--- src/rtl/digi_source_tx_if.sv ---
// Control and waveform signals of the interval-table pattern generator.
// The master drives table writes and pattern control; the slave returns the waveform and status.
interface digi_source_tx_if #(
    parameter int CW   = 16,
    parameter int NMAX = 8
);
    localparam int AW = (NMAX > 1) ? $clog2(NMAX) : 1;

    logic          wr_en;
    logic [AW-1:0] wr_addr;
    logic [CW-1:0] wr_data;
    logic [AW:0]   n_int;
    logic          rpt;
    logic          start;
    logic          stop;
    logic          dout;
    logic          busy;
    logic          edge_stb;
    logic          done;
    logic          wr_err;

    modport master (
        output wr_en, wr_addr, wr_data, n_int, rpt, start, stop,
        input  dout, busy, edge_stb, done, wr_err
    );

    modport slave (
        input  wr_en, wr_addr, wr_data, n_int, rpt, start, stop,
        output dout, busy, edge_stb, done, wr_err
    );
endinterface

--- src/rtl/digi_source_tx.sv ---
// Digital pattern source: dout toggles after each programmed interval in a small table,
// optionally looping; three-state control (IDLE/RUN/FIN) with write protection while running.
module digi_source_tx #(
    parameter int   CW   = 16,
    parameter int   NMAX = 8,
    parameter logic INIT = 1'b0
) (
    input  logic             clk_i,
    input  logic             reset_i,
    digi_source_tx_if.slave  bus
);
    localparam int AW = (NMAX > 1) ? $clog2(NMAX) : 1;

    typedef enum logic [1:0] {IDLE, RUN, FIN} state_t;

    state_t        state_q, state_d;
    logic [AW-1:0] idx_q, idx_d;
    logic [CW-1:0] cnt_q, cnt_d;
    logic [AW:0]   n_q, n_d;
    logic          rep_q, rep_d;
    logic          dout_q, dout_d;
    logic          edge_q, edge_d;
    logic          werr_q, werr_d;
    logic [CW-1:0] tab_q [NMAX];

    logic          wr_ok;
    logic [CW-1:0] tab0_eff;
    logic [AW-1:0] idx_nx;
    logic          wrap;

    function automatic logic [CW-1:0] hold(input logic [CW-1:0] v);
        return (v == '0) ? CW'(1) : v;
    endfunction

    assign wr_ok    = bus.wr_en && (state_q != RUN) && ({1'b0, bus.wr_addr} < (AW+1)'(NMAX));
    // A write landing in the start cycle must be visible to the first interval load.
    assign tab0_eff = (wr_ok && bus.wr_addr == '0) ? bus.wr_data : tab_q[0];
    assign idx_nx   = idx_q + AW'(1);
    assign wrap     = ({1'b0, idx_q} + (AW+1)'(1)) >= n_q;

    always_comb begin
        state_d = state_q;
        idx_d   = idx_q;
        cnt_d   = cnt_q;
        n_d     = n_q;
        rep_d   = rep_q;
        dout_d  = dout_q;
        edge_d  = 1'b0;
        werr_d  = bus.wr_en && !wr_ok;
        case (state_q)
            IDLE: begin
                if (bus.start) begin
                    if (bus.n_int != '0) begin
                        n_d     = (bus.n_int > (AW+1)'(NMAX)) ? (AW+1)'(NMAX) : bus.n_int;
                        rep_d   = bus.rpt;
                        idx_d   = '0;
                        cnt_d   = hold(tab0_eff);
                        dout_d  = INIT;
                        state_d = RUN;
                    end else begin
                        state_d = FIN;
                    end
                end
            end
            RUN: begin
                if (bus.stop) begin
                    state_d = FIN;
                end else if (cnt_q == CW'(1)) begin
                    if (!wrap) begin
                        idx_d  = idx_nx;
                        cnt_d  = hold(tab_q[idx_nx]);
                        dout_d = ~dout_q;
                        edge_d = 1'b1;
                    end else if (rep_q) begin
                        idx_d  = '0;
                        cnt_d  = hold(tab_q[0]);
                        dout_d = INIT;
                        edge_d = (dout_q != INIT);
                    end else begin
                        dout_d  = ~dout_q;
                        edge_d  = 1'b1;
                        state_d = FIN;
                    end
                end else begin
                    cnt_d = cnt_q - CW'(1);
                end
            end
            FIN: begin
                state_d = IDLE;
                dout_d  = INIT;
                edge_d  = (dout_q != INIT);
            end
            default: state_d = IDLE;
        endcase
    end

    always_ff @(posedge clk_i) begin
        if (reset_i) begin
            state_q <= IDLE;
            idx_q   <= '0;
            cnt_q   <= '0;
            n_q     <= '0;
            rep_q   <= 1'b0;
            dout_q  <= INIT;
            edge_q  <= 1'b0;
            werr_q  <= 1'b0;
        end else begin
            state_q <= state_d;
            idx_q   <= idx_d;
            cnt_q   <= cnt_d;
            n_q     <= n_d;
            rep_q   <= rep_d;
            dout_q  <= dout_d;
            edge_q  <= edge_d;
            werr_q  <= werr_d;
        end
    end

    always_ff @(posedge clk_i) begin
        if (reset_i) begin
            for (int i = 0; i < NMAX; i++) tab_q[i] <= '0;
        end else if (wr_ok) begin
            tab_q[bus.wr_addr] <= bus.wr_data;
        end
    end

    assign bus.dout     = dout_q;
    assign bus.busy     = (state_q == RUN);
    assign bus.done     = (state_q == FIN);
    assign bus.edge_stb = edge_q;
    assign bus.wr_err   = werr_q;
endmodule

--- src/flat_wrapper.sv ---
// flat-port wrapper written by rule: the top's interface ports become plain ports
module digi_source_tx_flat 
#(
    parameter int   CW   = 16,
    parameter int   NMAX = 8,
    parameter logic INIT = 1'b0
)
  (clk_i, reset_i, bus_wr_en, bus_wr_addr, bus_wr_data, bus_n_int, bus_rpt, bus_start, bus_stop, bus_dout, bus_busy, bus_edge_stb, bus_done, bus_wr_err);
  digi_source_tx_if #(.CW(CW), .NMAX(NMAX)) bus_i ();
  input  logic clk_i;
  input  logic reset_i;
  input wire logic [$bits(bus_i.wr_en)-1:0] bus_wr_en;
  input wire logic [$bits(bus_i.wr_addr)-1:0] bus_wr_addr;
  input wire logic [$bits(bus_i.wr_data)-1:0] bus_wr_data;
  input wire logic [$bits(bus_i.n_int)-1:0] bus_n_int;
  input wire logic [$bits(bus_i.rpt)-1:0] bus_rpt;
  input wire logic [$bits(bus_i.start)-1:0] bus_start;
  input wire logic [$bits(bus_i.stop)-1:0] bus_stop;
  output wire logic [$bits(bus_i.dout)-1:0] bus_dout;
  output wire logic [$bits(bus_i.busy)-1:0] bus_busy;
  output wire logic [$bits(bus_i.edge_stb)-1:0] bus_edge_stb;
  output wire logic [$bits(bus_i.done)-1:0] bus_done;
  output wire logic [$bits(bus_i.wr_err)-1:0] bus_wr_err;
  assign bus_i.wr_en = bus_wr_en;
  assign bus_i.wr_addr = bus_wr_addr;
  assign bus_i.wr_data = bus_wr_data;
  assign bus_i.n_int = bus_n_int;
  assign bus_i.rpt = bus_rpt;
  assign bus_i.start = bus_start;
  assign bus_i.stop = bus_stop;
  assign bus_dout = bus_i.dout;
  assign bus_busy = bus_i.busy;
  assign bus_edge_stb = bus_i.edge_stb;
  assign bus_done = bus_i.done;
  assign bus_wr_err = bus_i.wr_err;
  digi_source_tx #(.CW(CW), .NMAX(NMAX), .INIT(INIT)) u_core (.clk_i(clk_i), .reset_i(reset_i), .bus(bus_i));
endmodule
--- config.mk ---
export PLATFORM = asap7
export DESIGN_NAME = digi_source_tx_flat
export DESIGN_NICKNAME = d
export VERILOG_FILES = /design/src/rtl/digi_source_tx_if.sv /design/src/rtl/digi_source_tx.sv /design/src/flat_wrapper.sv
export SDC_FILE = /design/constraint.sdc
export NUM_CORES = 1
export LEC_CHECK = 0
export ABC_AREA = 1
export BUFFER_PORTS_ARGS = -buffer_cell BUFx2_ASAP7_75t_R
export CORE_AREA = 1.2 1.2 24.6 17.8
export CORNER = TC
export CTS_CLUSTER_DIAMETER = 15
export DETAILED_ROUTE_END_ITERATION = 6
export DIE_AREA = 0 0 25.8 19
export PLACE_DENSITY_LB_ADDON = 0.3
export SLEW_MARGIN = 25
export SYNTH_ARGS = -nofsm -noshare
export SYNTH_HDL_FRONTEND = slang
export SYNTH_SLANG_ARGS = --single-unit
--- constraint.sdc ---
# times in ps, capacitances in fF
create_clock -name clk_i -period 415 [get_ports clk_i]
set_input_delay 41.5 -clock clk_i [delete_from_list [all_inputs] [get_ports clk_i]]
set_output_delay 41.5 -clock clk_i [all_outputs]
set_load 5 [all_outputs]
==> results by group <==
Pwr
  – P_sw: 345.9 uW
  – Combinational power share: 17.2%
  – Total internal power: 889.5 uW
  – Switching Share: 28.00%
  – Worst IR Drop VDD: 3.043 mV
  – Clock power frac: 43.3%
  – Pwr Density: 8508 mW/mm^2
  – Share of power burned in registers: 39.6%
  – LEAKAGE: 129.3 nW

Synth
  – Most common flop cell mapped by yosys: DFFHQNx1
  – Most area-consuming cells after synthesis: DFFHQNx1 35%, NOR2x1 12%, AO32x1 9.8%
  – Mapped Nets: 1138
  – Sequential share of the synthesized area: 34.52%
  – Top-count cell post-synth: NOR2x1
  – Distinct cells, synth: 31
  – Synthesized netlist cell count: 1109
  – Commonest cells post-synth: 188 x NOR2x1, 169 x INVx1, 157 x DFFHQNx1
  – YS warnings: 1
  – Post-synth top area share: 34.52%
  – Synth Register Bits: 157
  – Mapped Area: 132.6 um^2
  – Syn avg cell area: 0.1196 um^2
  – Area leader, netlist: DFFHQNx1
  – Async S/R FF share, synth: 0%

STA
  – Fmax: 2581 MHz
  – Worst Tran Pin Value: 175.9 ps
  – Crit path time final: 387.4 ps
  – Final Max Tran Viols: 0
  – Final setup violation count: 0
  – Setup TNS: 0 ps
  – Final hold vios: 0
  – Final Skew: 7.328 ps
  – Final Cycle Share: 93.36%
  – Headroom to the max-slew limit: 45.02%
  – RSZ-0062 raised after global routing: no

Detailed routing
  – Final ANT Viol Nets: 0
  – M4 WL post-DR: 331 um
  – Average routed wire per standard cell: 2.557 um
  – WL M2: 1.521 mm
  – Iteration-0 DRC Markers: 202
  – Vias: 9974
  – Via density per instance: 7.817
  – M3 routed WL: 1.371 mm
  – DRC errors left: 0
  – DRT Pass-1 Iters: 4
  – Total length of routed wires: 3.263 mm

Place
  – Hpwl dp: 2.376 mm
  – GP Congestion: 0.5601
  – Placed insts: 1232
  – # port buffers: 33

Global routing
  – Vias in the first global route: 8725
  – Gr usage total: 8.080%
  – Pin count of the biggest net entering global routing: 40
  – Global route total overflow: 0
  – M4 Use GR: 2.919%
  – M2 Use GR: 21.72%
  – Most crowded layer after global routing: M2
  – Grt M3 use: 13.80%
  – First-pass GRT wire length: 4.962 mm

Critical path
  – WP data required: 486 ps
  – R2r startpoint: u_core.idx_q[0]$_SDFFE_PP0P_
  – Critical Path AT: 458 ps
  – Setup crit start: u_core.idx_q[0]$_SDFFE_PP0P_
  – R2R cell count: 11
  – Critical path class: register to register
  – Max FO, Critical Path: 14
  – Worst setup SP type: register
  – Crit end category: register

Final layout
  – Fin cells: 1276
  – # diodes: 0
  – Final #Nets: 1172
  – Share of layout cells above drive strength 1: 15.22%
  – Area Growth Syn to Fin: 9.487%

Hold path
  – Worst Hold Class: primary input to register
  – Hold Path Origin: bus_wr_data[6]
  – Hold Path Depth: 2

Clocking
  – # resized after CTS: 0
  – CTS tree: done
  – Worst-Skew Late Latency: 81 ps
  – Num CTS Buffers: 17
  – H-tree Lvls: 4
  – Bufs on Longest Clock Path: 2
  – Postcts setup bufs: 0
  – Clk sinks: 157
  – Root buffer cell: BUFx8
  – Clk pin slew, worst setup/hold paths: 14 ps

Floorplan
  – Initial core utilization: 35.10%
  – Die W: 25.80 um
  – Die ar.: 490.2 um^2
  – Io pins: 34
  – Core area: 377.9 um^2
  – Die height: 19 um
  – Standard-cell rows: 60

Run
  – Total of max-cap violations: 0

Outcome
  – Outcome: finished clean
==> layout make-up <==
| type | count | area, um^2 |
|---|---|---|
| Clock buffer | 28 | 6.780 |
| Inverter | 170 | 7.465 |
| Clock inverter | 4 | 0.2916 |
| Sequential cell | 157 | 45.80 |
| Tap cell | 120 | 3.499 |
| Timing Repair Buffer | 87 | 7.538 |
| Multi-Input combinational cell | 710 | 73.85 |
| Fill cell | 1878 | 232.7 |
==> sequential cells by signal (all words and copies together) (netlist names) <==
| register | count |
|---|---|
| u_core.state_q | 2 |
| u_core.bus.dout | 1 |
| u_core.tab_q | 128 |
| u_core.bus.wr_err | 1 |
| u_core.n_q | 4 |
| u_core.cnt_q | 16 |
| u_core.rep_q | 1 |
| u_core.idx_q | 3 |
| u_core.bus.edge_stb | 1 |
==> through the flow <==
step           hold slack [ps]  cell area [um^2]  utilization, %  power (mW)  setup slack, ps
3_5_place_dp             56.91             137.3           36.32      0.7108            43.96
4_1_cts                0.06332             144.9           38.35       1.238            35.10
6_report                 2.131             145.2           38.43       1.236            27.55
3_3_place_gp             56.84             137.3           36.32      0.7103            43.74
2_1_floorplan            44.79             132.6               -      0.6731            60.38
5_1_grt                 0.3824             145.2           38.43       1.266            18.96
==> final timing paths <==
path / endpoint / slack, ps
min: u_core.tab_q[6][6]$_SDFFCE_PN0P_ / 2
max reg2reg: u_core.cnt_q[0]$_SDFFE_PP0P_ / 28
min reg2reg: u_core.bus.dout$_SDFFE_PP0P_ / 57
max: u_core.cnt_q[0]$_SDFFE_PP0P_ / 28
==> layer usage <==
metal | vias to the layer above | share of wire (%)
M2 | 5593 | 47
M3 | 545 | 42
M4 | 39 | 10
M5 | 0 | 1.1
M7 | - | 0
M6 | 0 | 0
M1 | 3797 | -
==> cell usage in the layout, fill, tap and decap left out, types with 17 or more instances in the layout <==
master / n
AOI21x1: 87
INVx1: 168
BUFx3: 32
AO21x1: 31
DFFHQNx1: 156
AND2x2: 31
BUFx2: 50
AO32x1: 112
OAI21x1: 101
NOR2x1: 188
NAND2x1: 83
AND3x1: 17
==> critical path: stages (launching register included) <==
cell,delay (ps)
DFFHQNx2,79
BUFx3,40
XOR2x2,77
OAI21x1,31
AOI21x1,17
NOR2x1,26
NAND2x1,19
NOR2x1,15
NAND2x1,14
NOR2x1,14
OAI21x1,15
AOI21x1,11
==> cells by family (layout without fill, tap and decap cells) <==
logic type | Yosys count | in the layout | share of synthesized area, %
buf+inv | 242 | 289 | 9.805
simple gates | 358 | 358 | 25.10
xor+xnor | 8 | 8 | 0.9783
flops | 157 | 157 | 34.52
compound gates | 344 | 344 | 29.60
==> repair_timing <==
action | in CTS | in global routing
hold endpoints to repair | 24 | 13
hold buffers | 8 | 4
endpoints found under the setup margin | 0 | 0
==> power by group through the flow <==
stage	Sequential [mW]	Clock (mW)	Combinational, mW
floorplan	0.498	0	0.175
global placement	0.501	0	0.209
detailed placement	0.501	0	0.210
CTS	0.489	0.538	0.212
global route	0.489	0.553	0.223
finish	0.489	0.535	0.212
No activity file was read; power rests on OpenSTA's default activity.
